This run uses the IHP SG13G2 PDK with a modified .lib file. The gates' delay, capacitance and power values were changed, so the results differ from those of the original IHP SG13G2. The other PDK files (.lef, .gds, wire RC) are unchanged.

**config.mk**
```make
export PLATFORM = ihp-sg13g2
export DESIGN_NAME = shift_reg_universal
export DESIGN_NICKNAME = d
export VERILOG_FILES = /design/src/rtl/shift_reg_universal.sv
export SDC_FILE = /design/constraint.sdc
export NUM_CORES = 1
export LEC_CHECK = 0
export BUFFER_PORTS_ARGS = -buffer_cell sg13g2_buf_2
export CAP_MARGIN = 20
export CELL_PAD_IN_SITES_DETAIL_PLACEMENT = 1
export CELL_PAD_IN_SITES_GLOBAL_PLACEMENT = 1
export CORE_AREA = 20 20 83 86
export DETAILED_ROUTE_END_ITERATION = 10
export DIE_AREA = 0 0 103 106
export LIB_FILES = /design/modified/sg13g2_stdcell_typ_1p20V_25C.lib
export PLACE_DENSITY_LB_ADDON = 0.1
export SLEW_MARGIN = 20
export SYNTH_ARGS = -nofsm -noshare
export SYNTH_HDL_FRONTEND = slang
export SYNTH_SLANG_ARGS = --single-unit
```
**constraint.sdc**
```tcl
create_clock -name clk -period 1.51 [get_ports clk]
set_input_delay 0.3775 -clock clk [delete_from_list [all_inputs] [get_ports clk]]
set_output_delay 0.3775 -clock clk [all_outputs]
set_load 0.02 [all_outputs]
```
**src/rtl/shift_reg_universal.sv**
```systemverilog
// ============================================================================
// Module      : shift_reg_universal
// Description : Parametrised universal shift register (hold, shift, load,
//               rotate) with a frame counter for deserialiser use.
// Revision    : 1.0 - initial release
// ============================================================================
`default_nettype none

module shift_reg_universal #(
  parameter int               WIDTH     = 4,
  parameter logic [WIDTH-1:0] RESET_VAL = '0,
  localparam int              CW        = $clog2(WIDTH + 1)
) (
  input  logic             clk,
  input  logic             reset,
  input  logic             en,
  input  logic [2:0]       mode,
  input  logic             sin_r,
  input  logic             sin_l,
  input  logic [WIDTH-1:0] d,
  output logic [WIDTH-1:0] q,
  output logic             sout_l,
  output logic             sout_r,
  output logic [CW-1:0]    cnt,
  output logic             frame_done
);

  localparam logic [2:0] C_MODE_HOLD = 3'b000;
  localparam logic [2:0] C_MODE_SL   = 3'b001;
  localparam logic [2:0] C_MODE_SR   = 3'b010;
  localparam logic [2:0] C_MODE_LOAD = 3'b011;
  localparam logic [2:0] C_MODE_ROL  = 3'b100;
  localparam logic [2:0] C_MODE_ROR  = 3'b101;

  localparam logic [CW-1:0] C_CNT_LAST = CW'(WIDTH - 1);
  localparam logic [CW-1:0] C_CNT_ONE  = CW'(1);

  logic [WIDTH-1:0] r_q;
  logic [CW-1:0]    r_cnt;
  logic             r_frame_done;

  logic [WIDTH-1:0] w_q_next;
  logic             w_is_shift;
  logic             w_is_load;
  logic             w_cnt_last;

  always_comb begin
    w_q_next   = r_q;
    w_is_shift = 1'b0;
    w_is_load  = 1'b0;
    case (mode)
      C_MODE_HOLD: w_q_next = r_q;
      C_MODE_SL: begin
        w_q_next   = {r_q[WIDTH-2:0], sin_r};
        w_is_shift = 1'b1;
      end
      C_MODE_SR: begin
        w_q_next   = {sin_l, r_q[WIDTH-1:1]};
        w_is_shift = 1'b1;
      end
      C_MODE_LOAD: begin
        w_q_next  = d;
        w_is_load = 1'b1;
      end
      C_MODE_ROL: begin
        w_q_next   = {r_q[WIDTH-2:0], r_q[WIDTH-1]};
        w_is_shift = 1'b1;
      end
      C_MODE_ROR: begin
        w_q_next   = {r_q[0], r_q[WIDTH-1:1]};
        w_is_shift = 1'b1;
      end
      default: w_q_next = r_q;  // reserved encodings hold
    endcase
  end

  assign w_cnt_last = (r_cnt == C_CNT_LAST);

  // The counter wraps on the same edge that shifts in the last bit of a
  // frame, so q holds the complete frame while frame_done is high.
  always_ff @(posedge clk) begin
    if (reset) begin
      r_q          <= RESET_VAL;
      r_cnt        <= '0;
      r_frame_done <= 1'b0;
    end else if (!en) begin
      r_frame_done <= 1'b0;
    end else begin
      r_q <= w_q_next;
      if (w_is_load) begin
        r_cnt        <= '0;
        r_frame_done <= 1'b0;
      end else if (w_is_shift) begin
        if (w_cnt_last) begin
          r_cnt        <= '0;
          r_frame_done <= 1'b1;
        end else begin
          r_cnt        <= r_cnt + C_CNT_ONE;
          r_frame_done <= 1'b0;
        end
      end else begin
        r_frame_done <= 1'b0;
      end
    end
  end

  assign q          = r_q;
  assign sout_l     = r_q[WIDTH-1];
  assign sout_r     = r_q[0];
  assign cnt        = r_cnt;
  assign frame_done = r_frame_done;

endmodule

`default_nettype wire

```
**ihp-sg13g2_excerpts/config.mk**
```make
# Some lines of ihp-sg13g2/config.mk
# The design's config.mk overrides what is set with ?=.
export DONT_USE_CELLS += \
sg13g2_lgcp_1 \
sg13g2_sighold \
sg13g2_slgcp_1 \
sg13g2_dfrbp_2
export IO_PLACER_V ?= Metal2
export IO_PLACER_H ?= Metal3
export CORE_MARGIN ?= 17.5
export PLACE_DENSITY ?= 0.65
export MIN_ROUTING_LAYER    ?= Metal2
export MAX_ROUTING_LAYER    ?= Metal5
```
**ihp-sg13g2_excerpts/tech.lef**
```lef
# Some lines of ihp-sg13g2/lef/sg13g2_tech.lef
LAYER Metal1
  TYPE ROUTING ;
  DIRECTION HORIZONTAL ;
  PITCH 0.42 ;
  WIDTH 0.16 ;
END Metal1
LAYER Metal2
  TYPE ROUTING ;
  DIRECTION VERTICAL ;
  PITCH 0.48 ;
  WIDTH 0.20 ;
END Metal2
LAYER Metal3
  TYPE ROUTING ;
  DIRECTION HORIZONTAL ;
  PITCH 0.42 ;
  WIDTH 0.20 ;
END Metal3
LAYER Metal4
  TYPE ROUTING ;
  DIRECTION VERTICAL ;
  PITCH 0.48 ;
  WIDTH 0.20 ;
END Metal4
LAYER Metal5
  TYPE ROUTING ;
  DIRECTION HORIZONTAL ;
  PITCH 0.42 ;
  WIDTH 0.20 ;
END Metal5
# Some lines of ihp-sg13g2/lef/sg13g2_stdcell.lef
SITE CoreSite
  CLASS CORE ;
  SIZE 0.48 BY 3.78 ;
END CoreSite
```
**ihp-sg13g2_excerpts/setRC.tcl**
```tcl
# Some lines of ihp-sg13g2/setRC.tcl
# Resistance in kohm and capacitance in pF, per um of wire. Final timing uses extracted values instead.
set_layer_rc -layer Metal2 -resistance 2.53519E-03 -capacitance 1.69121E-04
set_layer_rc -layer Metal3 -resistance 1.54329E-03 -capacitance 1.82832E-04
set_layer_rc -layer Metal4 -resistance 6.31424E-04 -capacitance 1.66454E-04
set_layer_rc -layer Metal5 -resistance 6.84051E-04 -capacitance 8.57431E-05
set_wire_rc -signal -resistance 2.07259E-03 -capacitance 1.73072E-04
set_wire_rc -clock -resistance 2.48603E-03 -capacitance 1.44812E-04
```
**ihp-sg13g2_excerpts/modified/cells.lib**
```liberty
/* Modified .lib (not the original IHP SG13G2 values) */
/* An excerpt, not the whole library; the values are the modified ones that the flow read. It holds,
   for a selection of cell families, the type with the most total area after synthesis. It also
   covers part of the worst setup path after synthesis. Delay tables are given for some arcs of that
   path, cut to the rows and columns near its slews and loads. Of an arc's conditions, only those
   that set its delay on the path are kept. The other tables are samples, cut to their first index
   points. Everything else is left out. */
/* /design/modified/sg13g2_stdcell_typ_1p20V_25C.lib (modified) */
library (sg13g2_stdcell_typ_1p20V_25C) {
  delay_model : table_lookup;
  capacitive_load_unit (1,pf);
  leakage_power_unit : "1pW";
  time_unit : "1ns";
  voltage_unit : "1V";
  nom_voltage : 1.2;
  power_lut_template (POWER_7x7ds1) {
    variable_1 : input_transition_time;
    variable_2 : total_output_net_capacitance;
  }
  lu_table_template (TIMING_DELAY_7x7ds1) {
    variable_1 : input_net_transition;
    variable_2 : total_output_net_capacitance;
  }
  power_lut_template (passive_POWER_7x1ds1) {
    variable_1 : input_transition_time;
  }
  cell (sg13g2_a21oi_1) {
    area : 9.072;
    cell_leakage_power : 67.5414;
    pin (Y) {
      direction : "output";
      function : "!((A1*A2)+B1)";
      internal_power () {
        related_pin : "B1";
        rise_power (POWER_7x7ds1) {
          index_1 ("0.0186, 0.0966, 0.174");
          index_2 ("0.001, 0.0234");
          values ( \
            "0.00218273, 0.00261823", \
            "0.00212488, 0.00237601", \
            "0.00227476, 0.0023015" \
          );
        }
      }
    }
    pin (A1) {
      direction : "input";
      capacitance : 0.002381;
    }
    pin (A2) {
      direction : "input";
      capacitance : 0.0024091;
    }
    pin (B1) {
      direction : "input";
      capacitance : 0.00227385;
    }
  }
  cell (sg13g2_a221oi_1) {
    area : 14.5152;
    pin (Y) {
      direction : "output";
      function : "!((A1*A2)+(B1*B2)+C1)";
      timing () {
        related_pin : "A1";
        timing_sense : negative_unate;
        timing_type : combinational;
        when : "(A2 * B1 * !B2 * !C1)";
        cell_rise (TIMING_DELAY_7x7ds1) {
          index_1 ("0.0186, 0.0966");
          index_2 ("0.001, 0.0234");
          values ( \
            "0.105722, 0.304277", \
            "0.133786, 0.334422" \
          );
        }
      }
      timing () {
        related_pin : "A2";
        timing_sense : negative_unate;
        timing_type : combinational;
        when : "(A1 * !B1 * !B2 * !C1)";
        cell_fall (TIMING_DELAY_7x7ds1) {
          index_1 ("0.0186, 0.0966");
          index_2 ("0.001, 0.0234, 0.039");
          values ( \
            "0.0546506, 0.153762, 0.218636", \
            "0.0875095, 0.190734, 0.255856" \
          );
        }
      }
    }
    pin (A1) {
      direction : "input";
      capacitance : 0.00234357;
    }
    pin (A2) {
      direction : "input";
      capacitance : 0.00237195;
    }
    pin (B1) {
      direction : "input";
      capacitance : 0.00231038;
    }
    pin (B2) {
      direction : "input";
      capacitance : 0.00238627;
    }
    pin (C1) {
      direction : "input";
      capacitance : 0.00225616;
    }
  }
  cell (sg13g2_and3_1) {
    area : 12.7008;
    cell_leakage_power : 57.1982;
    pin (X) {
      direction : "output";
      function : "(A*B*C)";
      timing () {
        related_pin : "A";
        timing_sense : positive_unate;
        timing_type : combinational;
        cell_rise (TIMING_DELAY_7x7ds1) {
          index_1 ("0.0186, 0.0966, 0.174");
          index_2 ("0.001, 0.0234");
          values ( \
            "0.0890014, 0.163853", \
            "0.120483, 0.19584", \
            "0.143401, 0.220277" \
          );
        }
      }
    }
    pin (A) {
      direction : "input";
      capacitance : 0.00220608;
    }
    pin (B) {
      direction : "input";
      capacitance : 0.00218754;
    }
    pin (C) {
      direction : "input";
      capacitance : 0.00219456;
    }
  }
  cell (sg13g2_buf_8) {
    area : 23.5872;
    cell_leakage_power : 318.637;
    pin (X) {
      direction : "output";
      function : "A";
      timing () {
        related_pin : "A";
        timing_sense : positive_unate;
        timing_type : combinational;
        cell_fall (TIMING_DELAY_7x7ds1) {
          index_1 ("0.0186, 0.0966");
          index_2 ("0.001, 0.1872, 0.312");
          values ( \
            "0.0636712, 0.12987, 0.165945", \
            "0.1012, 0.168621, 0.204756" \
          );
        }
      }
    }
    pin (A) {
      direction : "input";
      capacitance : 0.0101933;
    }
  }
  cell (sg13g2_dfrbpq_1) {
    area : 48.9888;
    cell_leakage_power : 352.256;
    pin (Q) {
      direction : "output";
      function : "IQ";
      timing () {
        related_pin : "CLK";
        timing_sense : non_unate;
        timing_type : rising_edge;
        cell_rise (TIMING_DELAY_7x7ds1) {
          index_1 ("0.0186, 0.0966, 0.174");
          index_2 ("0.001, 0.0234");
          values ( \
            "0.171943, 0.243712", \
            "0.213271, 0.285672", \
            "0.241507, 0.313775" \
          );
        }
      }
    }
    pin (CLK) {
      direction : "input";
      capacitance : 0.00326822;
      internal_power () {
        rise_power (passive_POWER_7x1ds1) {
          index_1 ("0.0186, 0.0966, 0.174");
          values ( \
            "0.0079537, 0.00767556, 0.00769457" \
          );
        }
      }
    }
    pin (D) {
      direction : "input";
      capacitance : 0.00167515;
    }
    pin (RESET_B) {
      direction : "input";
      capacitance : 0.00600226;
    }
    ff (IQ,IQN) {
      clear : "RESET_B'";
      clocked_on : "CLK";
      next_state : "D";
    }
  }
  cell (sg13g2_inv_1) {
    area : 5.4432;
    cell_leakage_power : 44.7323;
    pin (Y) {
      direction : "output";
      function : "!(A)";
      timing () {
        related_pin : "A";
        timing_sense : negative_unate;
        timing_type : combinational;
        cell_rise (TIMING_DELAY_7x7ds1) {
          index_1 ("0.0186, 0.0966");
          index_2 ("0.001, 0.0234");
          values ( \
            "0.0156292, 0.0645216", \
            "0.0302734, 0.096808" \
          );
        }
      }
    }
    pin (A) {
      direction : "input";
      capacitance : 0.0029248;
    }
  }
  cell (sg13g2_mux2_1) {
    area : 18.144;
    cell_leakage_power : 93.6088;
    pin (X) {
      direction : "output";
      function : "(!S*A0)+(S*A1)";
      timing () {
        related_pin : "A0";
        timing_sense : positive_unate;
        timing_type : combinational;
        cell_rise (TIMING_DELAY_7x7ds1) {
          index_1 ("0.0186, 0.0966");
          index_2 ("0.001, 0.0234, 0.039");
          values ( \
            "0.0956479, 0.181146, 0.234887", \
            "0.138643, 0.224544, 0.278402" \
          );
        }
      }
    }
    pin (A0) {
      direction : "input";
      capacitance : 0.00255811;
    }
    pin (A1) {
      direction : "input";
      capacitance : 0.00265384;
    }
    pin (S) {
      direction : "input";
      capacitance : 0.00464629;
    }
  }
  cell (sg13g2_nand2_1) {
    area : 7.2576;
    cell_leakage_power : 33.3107;
    pin (Y) {
      direction : "output";
      function : "!(A*B)";
    }
    pin (A) {
      direction : "input";
      capacitance : 0.00300137;
    }
    pin (B) {
      direction : "input";
      capacitance : 0.00309724;
    }
  }
  cell (sg13g2_nand3b_1) {
    area : 12.7008;
    pin (Y) {
      direction : "output";
      function : "!(!A_N*B*C)";
      timing () {
        related_pin : "A_N";
        timing_sense : positive_unate;
        timing_type : combinational;
        cell_fall (TIMING_DELAY_7x7ds1) {
          index_1 ("0.0186, 0.0966");
          index_2 ("0.001, 0.0234, 0.039");
          values ( \
            "0.0936622, 0.26329, 0.378075", \
            "0.132482, 0.302134, 0.417247" \
          );
        }
      }
    }
    pin (A_N) {
      direction : "input";
      capacitance : 0.00231146;
    }
    pin (B) {
      direction : "input";
      capacitance : 0.00309201;
    }
    pin (C) {
      direction : "input";
      capacitance : 0.00310943;
    }
  }
  cell (sg13g2_nor2_1) {
    area : 7.2576;
    cell_leakage_power : 37.3156;
    pin (Y) {
      direction : "output";
      function : "!(A+B)";
      timing () {
        related_pin : "A";
        timing_sense : negative_unate;
        timing_type : combinational;
        cell_rise (TIMING_DELAY_7x7ds1) {
          index_1 ("0.0186, 0.0966, 0.174");
          index_2 ("0.001, 0.0234");
          values ( \
            "0.0385921, 0.159084", \
            "0.0603618, 0.187717", \
            "0.0721906, 0.2127" \
          );
        }
      }
    }
    pin (A) {
      direction : "input";
      capacitance : 0.00325353;
    }
    pin (B) {
      direction : "input";
      capacitance : 0.00312339;
    }
  }
  cell (sg13g2_o21ai_1) {
    area : 9.072;
    cell_leakage_power : 65.8528;
    pin (Y) {
      direction : "output";
      function : "!((A1+A2)*B1)";
      timing () {
        related_pin : "B1";
        timing_sense : negative_unate;
        timing_type : combinational;
        when : "(!A1 * A2)";
        cell_rise (TIMING_DELAY_7x7ds1) {
          index_1 ("0.0966, 0.174");
          index_2 ("0.001, 0.0234, 0.039");
          values ( \
            "0.0344945, 0.101607, 0.13847", \
            "0.0431335, 0.12658, 0.166463" \
          );
        }
      }
      internal_power () {
        related_pin : "B1";
        rise_power (POWER_7x7ds1) {
          index_1 ("0.0186, 0.0966");
          index_2 ("0.001, 0.0234");
          values ( \
            "0.00132913, 0.00173218", \
            "0.00120876, 0.00154695" \
          );
        }
      }
    }
    pin (A1) {
      direction : "input";
      capacitance : 0.00293325;
    }
    pin (A2) {
      direction : "input";
      capacitance : 0.00290632;
    }
    pin (B1) {
      direction : "input";
      capacitance : 0.00279238;
    }
  }
  cell (sg13g2_or3_2) {
    area : 14.5152;
    cell_leakage_power : 85.1925;
    pin (X) {
      direction : "output";
      function : "(A+B+C)";
      timing () {
        related_pin : "A";
        timing_sense : positive_unate;
        timing_type : combinational;
        cell_rise (TIMING_DELAY_7x7ds1) {
          index_1 ("0.0186, 0.0966");
          index_2 ("0.001, 0.0468");
          values ( \
            "0.0707453, 0.14072", \
            "0.112333, 0.182979" \
          );
        }
      }
    }
    pin (A) {
      direction : "input";
      capacitance : 0.00287012;
    }
    pin (B) {
      direction : "input";
      capacitance : 0.00279891;
    }
    pin (C) {
      direction : "input";
      capacitance : 0.00266035;
    }
  }
  cell (sg13g2_tiehi) {
    area : 7.2576;
    cell_leakage_power : 24.9684;
    pin (L_HI) {
      direction : "output";
      function : "1";
    }
  }
}
```
(results with the modified .lib)
== Cells and area after synthesis, for the excerpt's cell types ==
Instances and area
  dfrbpq_1: count 8, area 391.9 um2
  a21oi_1: count 8, area 72.6 um2
  o21ai_1: count 7, area 63.5 um2
  a221oi_1: count 4, area 58.1 um2
  mux2_1: count 3, area 54.4 um2
  and3_1: count 4, area 50.8 um2
  inv_1: count 8, area 43.5 um2
  nand2_1: count 4, area 29.0 um2
  nand3b_1: count 2, area 25.4 um2
  buf_8: count 1, area 23.6 um2
  nor2_1: count 3, area 21.8 um2
  or3_2: count 1, area 14.5 um2
  tiehi: count 1, area 7.3 um2
  types not in the excerpt (12): count 14, area 141.5 um2
  all cells: count 68, area 997.9 um2

== Worst setup path after synthesis, arc by arc ==
OpenSTA, ideal clock, no wires.
Launch
  path type: input-to-reg
  input arrival: 0.3775 ns
Arcs
  buf_8: timing arc A to X, edge in and out fall to fall, input slew 0.0000 ns, load capacitance 0.0293 pF, arc delay 0.0647 ns, output arrival 0.4422 ns
  nand3b_1: timing arc A_N to Y, edge in and out fall to fall, input slew 0.0262 ns, load capacitance 0.0125 pF, arc delay 0.1842 ns, output arrival 0.6265 ns
  o21ai_1: timing arc B1 to Y, edge in and out fall to rise, input slew 0.1574 ns, load capacitance 0.0072 pF, arc delay 0.0635 ns, output arrival 0.6900 ns
  a221oi_1: timing arc A2 to Y, edge in and out rise to fall, input slew 0.0751 ns, load capacitance 0.0024 pF, arc delay 0.0847 ns, output arrival 0.7746 ns
  a221oi_1: timing arc A1 to Y, edge in and out fall to rise, input slew 0.0806 ns, load capacitance 0.0017 pF, arc delay 0.1340 ns, output arrival 0.9086 ns
At the end point
  arrival: 0.9086 ns
  data required time: 1.3574 ns
  path slack: 0.4488 ns

(results with the modified .lib)
==> impl_metrics.yaml <==
status:
  status: "finished clean"
layout:
  synthToLayoutAreaGrowth_pct: 23.6
  final_cell_mix: "24 x buf_2, 8 x inv_1, 8 x a21oi_1, 8 x dfrbpq_1, 8 x tiehi"
  nets: 111
  layout_commonest_cell: "buf_2"
  drive_gt1_share_pct: 27.8
  diodes: 0
  finalInstanceArea_um2: 1230
  stdcell_count: 97
power_and_ir_drop:
  power.leakage_nw: 67.0
  irDropWorstVdd_mv: 1.46
  pwr_density_cell_nw_per_um2: 325
  power_mw: 0.401
die:
  die-area_um2: 10900
  die_w_um: 103
  row_count: 16
  die_y_um: 106
  ios: 22
  start_util_pct: 26.4
  core_um2: 3770
  nWellTaps: 0
placement:
  place.port_buffers: 21
  place_inst: 94
  place_area_um2: 1210
  hpwl_um: 1970
  place_congestion: 0.478
cts:
  cts_resized: 0
  clock_sinks: 8
  tritoncts: "done"
  root_buffer: "buf_2"
  cts_buffer_depth: 2
  clk_latency_ns: 0.16
  post-cts-setup-buffers: 0
  clk_pin_slew_worst_paths_ns: 0.06
  ctsHoldBuffers: 0
  htreeDepth: 1
  numCtsBuffers: 3
drt:
  wl_um: 2400
  wl_per_cell_um: 24.7
  drt_iter0_drc: 45
  drt_first_pass_iters: 4
  via_per_inst: 5.73
  vias: 556
  antenna_left: 0
  remaining_drc_errors: 0
timing:
  rsz0062_at_grt: "false"
  finalSetupViolCount: 0
  fmax_mhz: 858
  finalCriticalPeriod_ns: 1.17
  hold_slack_ns: 0.310
  drv_fanout: 0
  tightest_slew_ns: 0.227
  drv_slew: 0
  min_period_over_period_pct: 77.2
  worst_clock_skew_ns: 0.0000546
  fin_setup_tns_ns: 0
  relSlewSlack_pct: 90.9
  hold_viol_final: 0
setup_path:
  critical_path_class: "primary input to flop"
  slowest_delay_ns: 0.21
  required_ns: 1.54
  worstPathMaxFanout: 7
  startpoint_type: "primary input"
  cp_slowest_cell: "and3_1"
  worstSetupEndpointType: "flop"
  worstPathArrival_ns: 1.20
  crit_chain: "buf_2 > buf_1 > or3_2 > and3_1 > nand4_1 > a21oi_1"
yosys:
  ys_types: 25
  ys_ff_latch: 8
  yosys_warnings: 1
  syn_inst: 68
  ys.flop_type: "dfrbpq_1"
  syn-cell-area_um2: 998
  syn_avg_cell_area_um2: 14.7
  synth-seq-area-share_pct: 39.3
global_routing:
  gr-total-overflow: 0
  grt_pass1_vias: 623
  antenna_found_initial: 0
  grt_max_degree: 9
  track_usage_pct: 3.28
  grt_pass1_wl_um: 3770
flow_run:
  drv_cap: 0
worst_hold_path:
  min_path_type: "flop to flop"
-- where the power goes --
| part | switching, mW | internal (mW) |
|---|---|---|
| Combinational | 0.0437 | 0.0343 |
| Clock | 0.0540 | 0.0447 |
| Sequential | 0.00853 | 0.215 |
| Total | 0.106 | 0.294 |
-- cell families after synthesis --
| family | count (synthesis) | share of synthesized area, % |
|---|---|---|
| mux | 4 | 7.45 |
| simple gates | 23 | 22.9 |
| buf+inv | 12 | 9.09 |
| flops | 8 | 39.3 |
| other cells | 1 | 0.727 |
| compound gates | 20 | 20.5 |
-- critical path: cells and delay by family --
family / cells / cell delay [ns]
AO/OA/AOI/OAI: 1 / 0.09
buffers and inverters: 2 / 0.22
AND/OR/NAND/NOR: 3 / 0.50
-- synth_stat cells, types with 2 or more instances --
library cell  number  area, µm²
and3_1             4       50.8
nand3b_1           2       25.4
o21ai_1            7       63.5
a21oi_1            8       72.6
buf_1              2       14.5
inv_1              8       43.5
nor2_1             3       21.8
a221oi_1           4       58.1
dfrbpq_1           8        392
mux2_1             3       54.4
nand2_1            4       29.0
nor3_1             2       18.1
-- registers in the layout, summed over array words and instances (netlist names) --
name,count
cnt,3
frame_done,1
q,4
-- path summary, 6_finish.rpt --
check	from	to	slack, ns	cells after the start
worst max-delay path	mode[1]	cnt[1]$_SDFFE_PP0P_	0.34	6
worst min-delay path	cnt[2]$_SDFFE_PP0P_	cnt[2]$_SDFFE_PP0P_	0.31	2
worst max register to register	q[3]$_SDFFE_PP0P_	q[0]$_SDFFE_PP0P_	0.71	3
worst min register to register	cnt[2]$_SDFFE_PP0P_	cnt[2]$_SDFFE_PP0P_	0.31	2
-- per-layer routing --
metal	part of all wire [%]	vias to the layer above	GRT usage (%)	routed length [µm]
Metal1	-	299	-	-
Metal2	50	249	8.09	1210
Metal3	48	8	5.40	1160
Metal4	1.3	0	0	30
Metal5	0	-	0	0
-- metrics by stage --
stage	setup slack [ns]	utilization, %
2_1_floorplan	0.449	-
3_3_place_gp	0.239	32.0
3_5_place_dp	0.184	32.0
4_1_cts	0.368	32.7
5_1_grt	0.273	32.7
6_report	0.344	32.7
-- final cells by class --
class | instances | area, µm²
repair buffers | 23 | 205
clock buffers | 3 | 27.2
tie cells | 8 | 58.1
fillers | 297 | 2540
inverters | 8 | 43.5
flip-flops and latches | 8 | 392
multi-input cells | 47 | 508
No activity file was read; power rests on OpenSTA's default activity.
